**src/rtl/sig_pulse_generator_pkg.sv**
```systemverilog
// Shared types and helpers for the sig pulse generator.
// Abort support is selected at build time with SIG_GEN_ABORT_EN.
package sig_pkg;

  typedef enum logic [1:0] {IDLE, PULSE, GAP, DONE} sig_gen_state_t;

  localparam int CNT_W_DEFAULT = 5;

  // Saturate a requested burst length to the receiver's largest legal burst.
  function automatic int unsigned sat_count(input int unsigned v, input int unsigned lim);
    return (v > lim) ? lim : v;
  endfunction

endpackage

```
**src/rtl/sig_pulse_generator_if.sv**
```systemverilog
// Controller-facing bundle of the sig pulse generator.
// With SIG_GEN_ABORT_EN defined the bundle carries an abort request.
interface sig_pulse_generator_if #(parameter int CNT_W = sig_pkg::CNT_W_DEFAULT);
  logic             start;
  logic [CNT_W-1:0] count_in;
  logic             sig;
  logic             busy;
  logic             done;
  logic [CNT_W-1:0] pulses_sent;
`ifdef SIG_GEN_ABORT_EN
  logic             abort;
`endif

  modport master (
    output start, count_in,
`ifdef SIG_GEN_ABORT_EN
    output abort,
`endif
    input  sig, busy, done, pulses_sent
  );

  modport slave (
    input  start, count_in,
`ifdef SIG_GEN_ABORT_EN
    input  abort,
`endif
    output sig, busy, done, pulses_sent
  );
endinterface

```
**src/rtl/sig_pulse_generator_gap_timer.sv**
```systemverilog
// Low-gap timer: reloads while a pulse is out, then counts down during the gap.
module gap_timer #(
  parameter int GAP_CYCLES = 1
) (
  input  logic clk,
  input  logic rst,
  input  logic load,
  input  logic run,
  output logic expired
);
  localparam int TW = (GAP_CYCLES > 1) ? $clog2(GAP_CYCLES) : 1;
  localparam logic [TW-1:0] RELOAD = TW'(GAP_CYCLES - 1);

  logic [TW-1:0] cnt_q;

  always_ff @(posedge clk or negedge rst) begin
    if (!rst) begin
      cnt_q <= '0;
    end else if (load) begin
      cnt_q <= RELOAD;
    end else if (run && (cnt_q != '0)) begin
      cnt_q <= cnt_q - 1'b1;
    end
  end

  // Terminal count is reached in the last gap cycle.
  assign expired = run && (cnt_q == '0);
endmodule

```
**src/rtl/sig_pulse_generator.sv**
```systemverilog
// Emits a burst of single-cycle sig pulses for a pulse-counting receiver.
// Optional abort input when SIG_GEN_ABORT_EN is defined.
//
//   state | meaning
//   IDLE  | waiting for start, pulses_sent holds last burst result
//   PULSE | sig high for this single cycle
//   GAP   | sig low for GAP_CYCLES
//   DONE  | one-cycle done strobe, busy still high
module sig_pulse_generator
  import sig_pkg::*;
#(
  parameter int MAX_COUNT  = 10,
  parameter int GAP_CYCLES = 1,
  parameter int CNT_W      = CNT_W_DEFAULT
) (
  input  logic                  clk,
  input  logic                  rst,
  sig_pulse_generator_if.slave  bus
);
  sig_gen_state_t   state_q, state_d;
  logic [CNT_W-1:0] n_q, n_d;
  logic [CNT_W-1:0] sent_q, sent_d;
  logic [CNT_W-1:0] req_n;
  logic             sig_q, busy_q, done_q;
  logic             abort_req;
  logic             timer_load, timer_run, gap_expired;

`ifdef SIG_GEN_ABORT_EN
  assign abort_req = bus.abort;
`else
  assign abort_req = 1'b0;
`endif

  assign req_n = CNT_W'(sat_count(32'(bus.count_in), 32'(MAX_COUNT + 1)));

  assign timer_load = (state_q == PULSE);
  assign timer_run  = (state_q == GAP);

  gap_timer #(.GAP_CYCLES(GAP_CYCLES)) u_gap_timer (
    .clk     (clk),
    .rst     (rst),
    .load    (timer_load),
    .run     (timer_run),
    .expired (gap_expired)
  );

  always_comb begin
    state_d = state_q;
    n_d     = n_q;
    sent_d  = sent_q;
    case (state_q)
      IDLE: begin
        if (bus.start) begin
          n_d     = req_n;
          sent_d  = '0;
          state_d = (req_n == '0) ? DONE : PULSE;
        end
      end
      PULSE:   state_d = abort_req ? DONE : GAP;
      GAP: begin
        if (abort_req)        state_d = DONE;
        else if (gap_expired) state_d = (sent_q < n_q) ? PULSE : DONE;
      end
      DONE:    state_d = IDLE;
      default: state_d = IDLE;
    endcase
    // Count each pulse on the same edge that raises sig.
    if (state_d == PULSE) sent_d = sent_d + 1'b1;
  end

  always_ff @(posedge clk or negedge rst) begin
    if (!rst) begin
      state_q <= IDLE;
      n_q     <= '0;
      sent_q  <= '0;
      sig_q   <= 1'b0;
      busy_q  <= 1'b0;
      done_q  <= 1'b0;
    end else begin
      state_q <= state_d;
      n_q     <= n_d;
      sent_q  <= sent_d;
      sig_q   <= (state_d == PULSE);
      busy_q  <= (state_d != IDLE);
      done_q  <= (state_d == DONE);
    end
  end

  assign bus.sig         = sig_q;
  assign bus.busy        = busy_q;
  assign bus.done        = done_q;
  assign bus.pulses_sent = sent_q;
endmodule
```
**src/flat_wrapper.sv**
```systemverilog
// flat-port wrapper written by rule: the top's interface ports become plain ports
module sig_pulse_generator_flat import sig_pkg::*;
#(
  parameter int MAX_COUNT  = 10,
  parameter int GAP_CYCLES = 1,
  parameter int CNT_W      = CNT_W_DEFAULT
)
  (clk, rst, bus_start, bus_count_in, bus_sig, bus_busy, bus_done, bus_pulses_sent);
  sig_pulse_generator_if #(.CNT_W(CNT_W)) bus_i ();
  input  logic clk;
  input  logic rst;
  input wire logic [$bits(bus_i.start)-1:0] bus_start;
  input wire logic [$bits(bus_i.count_in)-1:0] bus_count_in;
  output wire logic [$bits(bus_i.sig)-1:0] bus_sig;
  output wire logic [$bits(bus_i.busy)-1:0] bus_busy;
  output wire logic [$bits(bus_i.done)-1:0] bus_done;
  output wire logic [$bits(bus_i.pulses_sent)-1:0] bus_pulses_sent;
  assign bus_i.start = bus_start;
  assign bus_i.count_in = bus_count_in;
  assign bus_sig = bus_i.sig;
  assign bus_busy = bus_i.busy;
  assign bus_done = bus_i.done;
  assign bus_pulses_sent = bus_i.pulses_sent;
  sig_pulse_generator #(.MAX_COUNT(MAX_COUNT), .GAP_CYCLES(GAP_CYCLES), .CNT_W(CNT_W)) u_core (.clk(clk), .rst(rst), .bus(bus_i));
endmodule
```
**config.mk**
```make
export PLATFORM = ihp-sg13g2
export DESIGN_NAME = sig_pulse_generator_flat
export DESIGN_NICKNAME = d
export VERILOG_FILES = /design/src/rtl/sig_pulse_generator_pkg.sv /design/src/rtl/sig_pulse_generator_if.sv /design/src/rtl/sig_pulse_generator_gap_timer.sv /design/src/rtl/sig_pulse_generator.sv /design/src/flat_wrapper.sv
export SDC_FILE = /design/constraint.sdc
export NUM_CORES = 1
export LEC_CHECK = 0
export ABC_AREA = 1
export BUFFER_PORTS_ARGS = -buffer_cell sg13g2_buf_2
export CAP_MARGIN = 25
export CELL_PAD_IN_SITES_DETAIL_PLACEMENT = 1
export CELL_PAD_IN_SITES_GLOBAL_PLACEMENT = 2
export CORE_AREA = 24 24 90 93
export DETAILED_ROUTE_END_ITERATION = 12
export DIE_AREA = 0 0 114 117
export PLACE_DENSITY = 0.78
export SYNTH_ARGS = -nofsm -noshare
export SYNTH_HDL_FRONTEND = slang
export SYNTH_HIERARCHICAL = 1
export SYNTH_SLANG_ARGS = --single-unit
```
**constraint.sdc**
```tcl
create_clock -name clk -period 1.1 [get_ports clk]
set_input_delay 0 -clock clk [delete_from_list [all_inputs] [get_ports clk]]
set_output_delay 0 -clock clk [all_outputs]
set_load 0.01 [all_outputs]
```
# Yosys cells after proc, flatten, opt, wreduce, memory -nomap -nowiden
# Cells that the tools add are included.
[word_totals]
output_inout_bits = 8
inputBits = 8
ff_bits = 16
[op_classes]
eq_ne = 5
bitwise = 1
addsub = 2
n_lt_le_gt_ge = 2
mux = 11
reduce_logical = 7
[ops]
columns = ["op", "n"]
rows = [
  ["2-to-1 mux 5 bit", 4],
  ["2-to-1 mux 2 bit", 4],
  ["one-hot mux 2 bit (4 select lines)", 1],
  ["== test 2 bit (second input constant)", 3],
  ["adder 5 x 1 -> 5 bit (second input constant)", 1],
  ["> comparator 5 x 4 -> 1 bit (second input constant)", 1],
  ["zero test 5 bit", 1],
  ["less-than comparator 5 bit", 1],
  ["== test 2 x 1 -> 1 bit (second input constant)", 2],
  ["nonzero test 2 bit", 2],
  ["logical AND 1 bit", 2],
  ["zero test 2 bit", 1],
  ["2-to-1 mux 1 bit", 2],
  ["AND reduction 2 bit", 1],
  ["inverter 1 bit", 1],
  ["subtractor 1 bit (second input constant)", 1],
]

# Depth between registers and ports, before layout
# Gate-level depths: netlist of the first run.
[logic_depth]
depth_word = 8
depth_mapped = 13
mapped_depth_nobuf = 13

# Modules after synthesis
# The synthesis of the first run kept the hierarchy.
[by_module_without_submodules]
columns = ["module", "area_per_inst_um2", "seq_area_each_um2", "instances", "cells_each"]
rows = [
  ["sig_pulse_generator", 1213.8, 685.8, 1, 76],
  ["gap_timer", 85.3, 49.0, 1, 4],
]

# Worst setup path before layout of the first run
# OpenSTA, ideal clock, no wires.
[synth_path]
kind = "reg2reg"
from = "reg u_core.state_q[1]"
to = "reg u_core.sent_q[2] (netlist: u_core/bus.pulses_sent[2])"
setup_slack_ns = -0.050
path_stages_with_launch = 11
path_buffers = 0
arrival_ns = 1.031
path_cell_list = "dfrbpq_1 -> inv_1 -> nor2_2 -> nor2b_2 -> nor2b_2 -> nand2_2 -> nand2_2 -> nand3_1 -> nor3_2 -> nand3_1 -> nand2_1"
[synth_via]
elab_chain_len = 6
word_cells_on_any_way = 12
cone_classes = "add/sub (1); eq/ne (4); mux (5); reduce/logical (2)"
[synth_rtl]
columns = ["item", "line_no", "source"]
rows = [
  ["start: declaration", "sig_pulse_generator.sv:20", "sig_gen_state_t state_q, state_d;"],
  ["start signal: assignment", "sig_pulse_generator.sv:80", "state_q <= state_d;"],
  ["== test 2 bit", "sig_pulse_generator.sv:37", "assign timer_run = (state_q == GAP);"],
  ["net u_core.timer_run", "sig_pulse_generator.sv:26", "logic timer_load, timer_run, gap_expired;"],
  ["logical AND 1 bit", "sig_pulse_generator_gap_timer.sv:27", "assign expired = run && (cnt_q == '0);"],
  ["net u_core.gap_expired", "sig_pulse_generator.sv:26", ""],
  ["2-to-1 mux 2 bit", "sig_pulse_generator.sv:62", "else if (gap_expired) state_d = (sent_q < n_q) ? PULSE : DONE;"],
  ["one-hot mux 2 bit (4 select lines)", "sig_pulse_generator.sv:51", "case (state_q)"],
  ["net u_core.state_d[1]", "sig_pulse_generator.sv:20", ""],
  ["== test 2 x 1 -> 1 bit", "sig_pulse_generator.sv:68", "if (state_d == PULSE) sent_d = sent_d + 1'b1;"],
  ["2-to-1 mux 5 bit", "sig_pulse_generator.sv:68", ""],
  ["net u_core.sent_d[2]", "sig_pulse_generator.sv:22", "logic [CNT_W-1:0] sent_q, sent_d;"],
  ["end signal: assignment", "sig_pulse_generator.sv:82", "sent_q <= sent_d;"],
  ["end: declaration", "sig_pulse_generator.sv:22", ""],
]
# The timed path passes the listed nets, and every way through them passes these cells.
# A chain may end at the register's enable or synchronous reset.

# Final worst setup path of the first run
[layout_path]
from = "reg u_core.state_q[1]"
to = "reg u_core.sent_q[1] (netlist: u_core/bus.pulses_sent[1])"
# The elaborated chain is that of the path after synthesis.

==> metrics.csv, run 1 <==
metric,value,unit
num_vias,677,
use_metal4,0,
cts_max_path_buffers,2,
crit_chain,inv_2 > nor2_2 > nor2b_2 > nor2b_2 > nand2_2 > nand2_2 > nand3_1 > nor3_2 > nand2b_1 > o21ai_1,
ys_ff_latch,15,
io_pins,16,
drv_fanout,0,
cp_top_family,simple AND/OR/NAND/NOR gates,
gp_congestion,0.486,
ys_warn_count,5,
grt_first_pass_wirelength,4.57,mm
cap_violations,0,
nets,143,
hpwl,2.17,mm
yosys-top-cells-count,"dfrbpq_1 (15), nand2_1 (12), inv_1 (9)",
hold-worst-slack,0.0134,ns
vdd_ir_drop_max,10700,uV
metal3_usage,0.0546,
clock-sinks,15,
die-width,114,um
critPathRequiredTime,1.16,ns
max_stage_delay,0.20,ns
finalHoldViolations,0,
grt_max_degree,9,
start_util,0.307,
drtPass1Iterations,4,
powerDensity,1180,nW/um^2
hold_path_class,in2reg,
worst_pin_slew,0.250,ns
clk_pin_slew,0.05,ns
arrival,1.25,ns
multi_input_area,490,um^2
final.fill_count,321,
fin_crit,1.19,ns
clkLatencyLatePin,0.19,ns
regArea,740,um^2
drt-initial-drc-count,28,
finalWorstSetupSlack,-0.0920,ns
htree_levels,2,
path_max_fanout,5,
metal2_usage,0.0778,
status,"complete, but fails checks",
routedWlPerCell,21.7,um
synth_top_cell_by_area,dfrbpq_1,
coreArea,4230,um^2
layout-drive-gt1-share,0.351,
violations,setup timing,
netlist_instances,80,
avgSynthCellArea,16.2,um^2
max_clock_freq,839,MHz
p_leak,145,nW
portBuffers,15,
setup_viol,5,
route.detailed.drc,0,
fp.dieArea,13300,um^2
root_buffer,buf_2,
cts_made_buffers,5,
antenna_found_initial,0,
syn2layout_area_growth,38.5,%
num_rows,17,
synth_top_cell_area_share,0.566,
synth_area,1300,um^2
final_max_slew_viol_count,0,
ys_types,19,
skew,0.0126,ns
maxSlewHeadroom,0.900,
nWellTaps,0,
synth_fp_nets,88,
yosysMostFrequentCell,dfrbpq_1,
setup_tns,-0.324,ns
worst-path-buf-inv,1,
wl,2.91,mm
synth-main-ff-cell,dfrbpq_1,
die_h,117,um
critPathKind,reg2reg,
grt_remaining_overflow,0,
critPathLaunchType,register,
diodes,0,
grt_pass1_vias,741,
drtAntennaViolNets,0,
synth-seq-area-share,0.566,
worst_path_max_delay_cell,dfrbpq_2,
period_share,1.08,
crit_path_end_kind,register,
rsz0062_at_grt,yes,
grtUsageTotal,0.0326,
busiest_layer,Metal2,
synthTopCellsByArea,"dfrbpq_1 (57%), nand2_1 (6.7%), nand3_1 (4.2%)",
via_per_inst,5.05,
postLayoutCoreUtil,0.426,
cts_tree,done,
==> power by group <==
part | internal [mW] | total (mW) | switching, mW
clock network | 0.0926 | 0.225 | 0.133
registers | 1.01 | 1.08 | 0.0696
logic | 0.398 | 0.825 | 0.427
==> area by class of cell <==
class | instances | area share
multi-input cells | 51 | 0.272
clock buffers | 5 | 0.0252
inverters | 13 | 0.0484
clock inverters | 1 | 0.00302
repair buffers | 49 | 0.240
flip-flops and latches | 15 | 0.411
==> sequential cells by signal (all words and copies together), names as in the netlist <==
register and flops:
u_core/bus.sig 1, u_core/bus.busy 1, u_core/n_q 4, u_core/state_q 2, u_core/u_gap_timer/cnt_q 1, u_core/bus.pulses_sent 5
u_core/bus.done 1
==> worst min-delay path: cells and delay by family <==
| kind | cells | cell delay, ns |
|---|---|---|
| compound gates | 1 | 0.04 |
| simple gates | 1 | 0.04 |
| buf+inv | 1 | 0.06 |
==> worst paths after layout <==
check	start	to	slack, ns	depth (start not counted)
max reg2reg	u_core/state_q[1]$_DFF_PN0_	u_core/bus.pulses_sent[1]$_DFF_PN0_	-0.09	10
max in group asynchronous	rst	u_core/n_q[2]$_DFFE_PN0P_	0.72	2
max	u_core/state_q[1]$_DFF_PN0_	u_core/bus.pulses_sent[1]$_DFF_PN0_	-0.09	10
min	bus_count_in[1]	u_core/n_q[1]$_DFFE_PN0P_	0.01	3
min reg2reg	u_core/u_gap_timer/cnt_q$_DFFE_PN0P_	u_core/u_gap_timer/cnt_q$_DFFE_PN0P_	0.29	2
min in group asynchronous	rst	u_core/state_q[0]$_DFF_PN0_	0.05	1
==> layer usage <==
metal	share of wire	routed length [um]	up-vias
Metal4	0.0045	13	0
Metal5	0	0	-
Metal1	-	-	370
Metal3	0.45	1310	2
Metal2	0.54	1580	305
==> cells in the final DEF, fill, tap and decap left out, types with 2 or more instances in the layout <==
cell           Yosys  final
inv_4              2      2
inv_2              2      3
nor3_2             2      4
buf_2              1     23
dfrbpq_2           0      3
nand2_1           12     12
nor2b_2            2      2
dfrbpq_1          15     12
o21ai_1            2      2
nor2_2             4      4
nor3_1             4      2
a21oi_1            5      4
nand2_2            4      4
dlygate4sd3_1      0      3
buf_1              0     27
nand3_1            6      6
nand2b_1           2      2
nor2_1             5      5
inv_1              9      9
==> per-stage QoR <==
stage                     area (um^2)  setup slack [ns]  total power, mW  cells
after floorplan                  1300           -0.0443             1.46     80
after global placement           1570           -0.0372             1.73    114
after detailed placement         1570           -0.0850             1.76    114
after CTS                        1690           -0.0688             2.04    127
after global routing             1800            -0.227             2.28    134
final                            1800           -0.0920             2.13    134
==> cells by family (layout without fill, tap and decap cells) <==
family	Yosys count	count (layout)	synth area share
compound gates	8	8	0.0572
buf+inv	14	68	0.0726
simple gates	43	43	0.304
flops	15	15	0.566
==> what timing repair did <==
| item | CTS | global route |
|---|---|---|
| setup buffers | 6 | 7 |
| pin swaps | 6 | 8 |
| gates resized for setup | 1 | 11 |
| hold buffers | 1 | 2 |
| gates cloned | 0 | 0 |
| hold endpoints to repair | 1 | 1 |
| setup endpoints to repair | 4 | 8 |
No activity file was read; power rests on OpenSTA's default activity.
==> run 2: changes to the inputs <==
ABC_AREA = not set   (was 1)
PLACE_DENSITY = 0.77   (was 0.78)
==> run 2 against run 1 <==
- highest routed layer is now Metal3
- register-to-register slack better by 0.05 ns
- the flow still finishes with violations (setup timing)
- sequential power hardly changed
- critical path depth decreased by 2
==> metrics.csv, run 2 <==
metric,value,unit,change
grt_remaining_overflow,0,,unchanged
layout-drive-gt1-share,0.308,,was 0.351
fin_crit,1.14,ns,was 1.19 ns
synth_area,1350,um^2,was 1300 um^2
final_common_cell,buf_2,,was buf_1
postLayoutCellArea,1640,um^2,was 1800 um^2
final.fill_count,309,,was 321
antenna_found_initial,0,,unchanged
yosysMostFrequentCell,dfrbpq_1,,unchanged
grt_pass1_vias,669,,was 741
critPathLaunchType,register,,unchanged
routedWlPerCell,24.0,um,was 21.7 um
hold_start,bus_start,,was bus_count_in[1]
max_stage_delay,0.19,ns,was 0.20 ns
num_vias,587,,was 677
arrival,1.20,ns,was 1.25 ns
hold-worst-slack,0.0167,ns,was 0.0134 ns
min_to,u_core/bus.busy$_DFF_PN0_,,was u_core/n_q[1]$_DFFE_PN0P_
r2r_slack,-0.04,ns,was -0.09 ns
ys_warn_count,5,,unchanged
synth_fp_nets,82,,was 88
worst-path-buf-inv,1,,unchanged
cp_top_family,simple AND/OR/NAND/NOR gates,,unchanged
route.detailed.drc,0,,unchanged
grtUsageTotal,0.0291,,was 0.0326
rsz0062_at_grt,yes,,unchanged
fp.dieArea,13300,um^2,unchanged
start_util,0.319,,was 0.307
synth_top_cell_by_area,dfrbpq_1,,unchanged
clkLatencyLatePin,0.19,ns,about the same
netlist_instances,74,,was 80
final_max_slew_viol_count,0,,unchanged
drtPass1Iterations,2,,was 4
worst_path_max_delay_cell,dfrbpq_2,,unchanged
synthTopCellsByArea,"dfrbpq_1 (54%), nand3b_1 (3.8%), nand2b_1 (3.4%)",,"was dfrbpq_1 (57%), nand2_1 (6.7%), nand3_1 (4.2%)"
num_rows,17,,unchanged
cap_violations,0,,unchanged
root_buffer,buf_2,,unchanged
multi_input_area,573,um^2,was 490 um^2
cts_max_path_buffers,2,,unchanged
wl,2.56,mm,was 2.91 mm
worstHoldPathCells,3,,unchanged
drtAntennaViolNets,0,,unchanged
worst_pin_slew,0.229,ns,was 0.250 ns
gp_congestion,0.486,,about the same
violations,setup timing,,unchanged
portBuffers,15,,unchanged
htree_levels,2,,unchanged
p_total,1.93,mW,was 2.13 mW
r2r_end,u_core/bus.pulses_sent[0]$_DFF_PN0_,,was u_core/bus.pulses_sent[1]$_DFF_PN0_
period_share,1.04,,was 1.08
setup_tns,-0.0827,ns,was -0.324 ns
cts_resized,0,,was 1
finalHoldViolations,0,,unchanged
diodes,0,,unchanged
synth_compound_area_frac,0.0793,,was 0.0572
routedLengthmetal2,1.35,mm,was 1.58 mm
synth-seq-area-share,0.544,,was 0.566
syn2layout_area_growth,21.8,%,was 38.5%
critPathRequiredTime,1.16,ns,about the same
setup_viol,3,,was 5
dpl-instance-area,1530,um^2,was 1570 um^2
crit_chain,nor2b_2 > nor2b_2 > nor2b_2 > nand3b_1 > nand3_1 > buf_1 > and3_2 > xnor2_1,,was inv_2 > nor2_2 > nor2b_2 > nor2b_2 > nand2_2 > nand2_2 > nand3_1 > nor3_2 > nand2b_1 > o21ai_1
maxSlewHeadroom,0.909,,was 0.900
synth_xor_area_frac,0.0108,,was 0
grt_first_pass_wirelength,4.06,mm,was 4.57 mm
coreArea,4230,um^2,unchanged
drv_fanout,0,,unchanged
synth-main-ff-cell,dfrbpq_1,,unchanged
synth_top_cell_area_share,0.544,,was 0.566
die-width,114,um,unchanged
nets,114,,was 143
finalWorstSetupSlack,-0.0404,ns,was -0.0920 ns
cts_made_buffers,5,,unchanged
p_leak,159,nW,was 145 nW
synth-simple-area-share,0.305,,was 0.304
dp_cells,94,,was 114
io_pins,16,,unchanged
crit_path_end_kind,register,,unchanged
wl_metal3,1.22,mm,was 1.31 mm
clock-sinks,15,,unchanged
hold_path_class,in2reg,,unchanged
largest_register_ffs,5,,unchanged
powerDensity,1170,nW/um^2,was 1180 nW/um^2
avgSynthCellArea,18.2,um^2,was 16.2 um^2
regArea,737,um^2,was 740 um^2
die_h,117,um,unchanged
drt-initial-drc-count,16,,was 28
crit_top_cell,nor2b_2,,
nWellTaps,0,,unchanged
hpwl,2.05,mm,was 2.17 mm
layout_common_cells,"buf_2 (20), dfrbpq_1 (14), buf_1 (11)",,"was buf_1 (27), buf_2 (23), nand2_1 (12), dfrbpq_1 (12), inv_1 (9)"
status,"complete, but fails checks",,unchanged
ys_types,28,,was 19
worstRegToRegCells,8,,was 10
critPathKind,reg2reg,,unchanged
postLayoutCoreUtil,0.389,,was 0.426
path_max_fanout,4,,was 5
via_per_inst,5.49,,was 5.05
final_cell_count_no_fill,107,,was 134
rr_startpoint,u_core/state_q[1]$_DFF_PN0_,,unchanged
synth_comb_area_leader,simple AND/OR/NAND/NOR gates,,unchanged
cts_tree,done,,unchanged
synthMuxAreaShare,0.0269,,was 0
max_clock_freq,877,MHz,was 839 MHz
place_ws,-0.0234,ns,was -0.0850 ns
vdd_ir_drop_max,6320,uV,was 10700 uV
grt_max_degree,9,,unchanged
dr_wl_metal4,0,um,was 13 um
skew,0.00853,ns,was 0.0126 ns
yosys-top-cells-count,"dfrbpq_1 (15), nor2_1 (6), nand2b_1 (5), nor2b_1 (5), o21ai_1 (5)",,"was dfrbpq_1 (15), nand2_1 (12), inv_1 (9)"
ys_ff_latch,15,,unchanged
clk_pin_slew,0.05,ns,about the same
==> run 2: changes by cell type after synthesis, moves of 3 or more <==
cell and change:
nor2_2 -3, nand2b_1 +3, inv_1 -8, nand2_1 -11, nand2_2 -4, nor2b_1 +4
o21ai_1 +3, nand3b_1 +4
==> run 2: metal layers <==
layer   vias to the layer above  track usage  part of all wire
Metal3                        0       0.0504              0.47
Metal5                        -            0                 0
Metal2                      257       0.0674              0.53
Metal1                      330            -                 -
Metal4                        0            0                 0
==> run 2: layout make-up <==
| type | count | share of cell area |
|---|---|---|
| Sequential cell | 15 | 0.448 |
| Clock buffer | 7 | 0.0364 |
| Clock inverter | 1 | 0.00331 |
| Multi-Input combinational cell | 55 | 0.349 |
| Inverter | 2 | 0.00773 |
| Timing Repair Buffer | 27 | 0.156 |
==> run 2: timing repair <==
action,in CTS,in global routing
setup buffers,1,4
hold buffers,1,0
hold endpoints to repair,1,0
endpoints found under the setup margin,2,5
pin swaps,3,4
cloned,0,0
==> run 2: logic make-up (layout without fill, tap and decap cells) <==
| logic type | count (synthesis) | count (layout) |
|---|---|---|
| xor gates and xnor gates | 1 | 1 |
| DFF | 15 | 15 |
| AOI/OAI and AO/OA | 11 | 11 |
| muxes | 2 | 2 |
| and+or+nand+nor | 41 | 41 |
| buffers and inverters | 4 | 37 |
==> run 2: worst reg2reg max path, delay by kind of cell, from the launching register on <==
family	cells	stage delay [ns]
simple gates	6	0.66
flops	1	0.19
xor+xnor	1	0.09
buf+inv	1	0.08
==> run 2: worst max-delay path by stage <==
| stage | slack (ns) | from | end | depth (start not counted) |
|---|---|---|---|---|
| floorplan | -0.01 | u_core/state_q[0]$_DFF_PN0_ | u_core/bus.pulses_sent[2]$_DFF_PN0_ | 8 |
| global placement | 0.02 | u_core/state_q[1]$_DFF_PN0_ | u_core/bus.pulses_sent[2]$_DFF_PN0_ | 7 |
| detailed placement | -0.02 | u_core/state_q[1]$_DFF_PN0_ | u_core/bus.pulses_sent[2]$_DFF_PN0_ | 7 |
| CTS | -0.03 | u_core/state_q[1]$_DFF_PN0_ | u_core/bus.pulses_sent[2]$_DFF_PN0_ | 7 |
| global route | -0.14 | u_core/state_q[1]$_DFF_PN0_ | u_core/bus.pulses_sent[2]$_DFF_PN0_ | 7 |
| finish | -0.04 | u_core/state_q[1]$_DFF_PN0_ | u_core/bus.pulses_sent[0]$_DFF_PN0_ | 8 |
==> run 2: report_power, final <==
| group | internal, mW | total [mW] | switching, mW |
|---|---|---|---|
| registers | 0.985 | 1.06 | 0.0769 |
| logic | 0.337 | 0.626 | 0.289 |
| clock network | 0.113 | 0.239 | 0.126 |
| total | 1.43 | 1.93 | 0.493 |
==> run 3: changes to the inputs <==
SETUP_SLACK_MARGIN = 0.1   (was not set)
==> run 3 against run 2 <==
- the flow still finishes with violations (setup timing)
- combinational power barely moved
- critical endpoint is now u_core/bus.pulses_sent[2]$_DFF_PN0_
- cell count did not move
- count of clock-buffer cells in the layout fell by 2
==> metrics.csv, run 3 (same netlist as run 2, synthesis figures left out) <==
metric,value,unit,change
status,"complete, but fails checks",,unchanged
violations,setup timing,,unchanged
htree_levels,2,,unchanged
clock-sinks,15,,unchanged
rr_startpoint,u_core/state_q[1]$_DFF_PN0_,,unchanged
power.share.switching,0.263,,was 0.256
cts_made_buffers,5,,unchanged
syn2layout_area_growth,20.3,%,was 21.8%
fp.dieArea,13300,um^2,unchanged
p_leak,159,nW,about the same
cts_tree,done,,unchanged
critPathLaunchType,register,,unchanged
final_max_slew_viol_count,0,,unchanged
nWellTaps,0,,unchanged
skew,0.00204,ns,was 0.00853 ns
postLayoutCellArea,1620,um^2,was 1640 um^2
fin_crit,1.18,ns,was 1.14 ns
vdd_ir_drop_max,3100,uV,was 6320 uV
diodes,0,,unchanged
layout-drive-gt1-share,0.308,,unchanged
nets,116,,was 114
grt_pass1_vias,682,,was 669
start_util,0.319,,unchanged
power_frac_seq,0.560,,was 0.551
drtAntennaViolNets,0,,unchanged
wl,2.75,mm,was 2.56 mm
intPower,1.40,mW,was 1.43 mW
largest_register_ffs,5,,unchanged
dpl-instance-area,1510,um^2,was 1530 um^2
route.detailed.drc,0,,unchanged
period_share,1.07,,was 1.04
root_buffer,buf_2,,unchanged
finalHoldViolations,0,,unchanged
worst_path_max_delay_cell,dfrbpq_2,,unchanged
place_ws,-0.0450,ns,was -0.0234 ns
p_switching,0.500,mW,was 0.493 mW
max_clock_freq,850,MHz,was 877 MHz
num_rows,17,,unchanged
r2r_end,u_core/bus.pulses_sent[2]$_DFF_PN0_,,was u_core/bus.pulses_sent[0]$_DFF_PN0_
drv_fanout,0,,unchanged
hold-worst-slack,0.0171,ns,was 0.0167 ns
cap_violations,0,,unchanged
clk_pin_slew,0.05,ns,about the same
drtPass1Iterations,3,,was 2
grt_remaining_overflow,0,,unchanged
grtUsageTotal,0.0307,,was 0.0291
path_max_fanout,4,,unchanged
powerDensity,1170,nW/um^2,about the same
routedWlPerCell,25.7,um,was 24.0 um
clkPwrFrac,0.111,,was 0.124
crit_top_cell,nor2b_2,,unchanged
hold_path_class,in2reg,,unchanged
grt_first_pass_wirelength,4.23,mm,was 4.06 mm
worstHoldPathCells,3,,unchanged
critPathRequiredTime,1.17,ns,was 1.16 ns
drt-initial-drc-count,46,,was 16
crit_chain,nor2b_2 > nor2b_2 > nor2b_2 > nand3b_1 > nand3_1 > nand4_1 > mux2_1,,was nor2b_2 > nor2b_2 > nor2b_2 > nand3b_1 > nand3_1 > buf_1 > and3_2 > xnor2_1
cp_top_family,simple AND/OR/NAND/NOR gates,,unchanged
rsz0062_at_grt,yes,,unchanged
gp_congestion,0.488,,was 0.486
final.fill_count,315,,was 309
worstSetupStartpoint,u_core/state_q[1]$_DFF_PN0_,,unchanged
crit_path_end_kind,register,,unchanged
layout_common_cells,"buf_2 (22), dfrbpq_1 (14), buf_1 (11)",,"was buf_2 (20), dfrbpq_1 (14), buf_1 (11)"
finalWorstSetupSlack,-0.0769,ns,was -0.0404 ns
comb_power_share,0.330,,was 0.325
min_to,u_core/bus.busy$_DFF_PN0_,,unchanged
hold_start,bus_start,,unchanged
die-width,114,um,unchanged
clkLatencyLatePin,0.19,ns,about the same
antenna_found_initial,0,,unchanged
r2r_slack,-0.08,ns,was -0.04 ns
worstRegToRegCells,7,,was 8
final_common_cell,buf_2,,unchanged
portBuffers,15,,unchanged
grt_max_degree,9,,unchanged
worst_pin_slew,0.226,ns,was 0.229 ns
cts_max_path_buffers,2,,unchanged
setup_viol,6,,was 3
maxSlewHeadroom,0.910,,was 0.909
via_per_inst,5.95,,was 5.49
critPathKind,reg2reg,,unchanged
worst-path-buf-inv,0,,was 1
coreArea,4230,um^2,unchanged
io_pins,16,,unchanged
arrival,1.25,ns,was 1.20 ns
die_h,117,um,unchanged
num_vias,637,,was 587
max_stage_delay,0.19,ns,about the same
hpwl,2.07,mm,was 2.05 mm
run 3: power by group through the flow:
stage                     Sequential (mW)  Clock [mW]  Combinational [mW]
after floorplan                      1.08           0               0.396
after global placement               1.07           0               0.562
after detailed placement             1.07           0               0.572
after CTS                            1.06       0.220               0.589
after global routing                 1.08       0.247               0.698
final                                1.06       0.210               0.626
run 3: repair_timing:
| action | CTS | global route |
|---|---|---|
| endpoints found under the hold margin | 1 | 0 |
| resized for setup | 0 | 2 |
| cloned | 0 | 0 |
| hold buffers | 1 | 0 |
| pin swaps | 0 | 2 |
| endpoints found under the setup margin | 5 | 11 |
| setup buffers | 2 | 4 |
run 3: worst register-to-register path: stages, from the launching register on:
cell and delay [ns]:
dfrbpq_2 0.19, nor2b_2 0.10, nor2b_2 0.12, nor2b_2 0.12, nand3b_1 0.09, nand3_1 0.09, nand4_1 0.17, mux2_1 0.17
run 3: how the worst max path moves through the flow:
stage          slack (ns)  cells past startpoint                                   to
4_1_cts             -0.06                      7  u_core/bus.pulses_sent[2]$_DFF_PN0_
2_1_floorplan       -0.01                      8  u_core/bus.pulses_sent[2]$_DFF_PN0_
3_3_place_gp         0.02                      7  u_core/bus.pulses_sent[2]$_DFF_PN0_
5_1_grt             -0.18                      8  u_core/bus.pulses_sent[0]$_DFF_PN0_
6_report            -0.08                      7  u_core/bus.pulses_sent[2]$_DFF_PN0_
3_5_place_dp        -0.04                      7  u_core/bus.pulses_sent[2]$_DFF_PN0_
run 3: per-stage QoR:
stage,utilization,std cells,power [mW],TNS [ns]
after floorplan,-,74,1.48,-0.0114
after global placement,0.357,94,1.64,0
after detailed placement,0.357,94,1.65,-0.0498
after CTS,0.377,103,1.87,-0.104
after global routing,0.384,107,2.03,-0.926
final,0.384,107,1.90,-0.253
run 3: layout make-up:
type	instances	area [um^2]	area share
Sequential cell	15	737	0.454
Multi-Input combinational cell	55	573	0.353
Timing Repair Buffer	29	250	0.154
Clock buffer	5	45.4	0.0279
Inverter	2	12.7	0.00782
Clock inverter	1	5.44	0.00335
run 3: metal layers:
metal	up-vias	global-route usage	wire length, um
Metal5	-	0	0
Metal4	0	0	59
Metal3	8	0.0502	1260
Metal2	296	0.0750	1430
Metal1	333	-	-
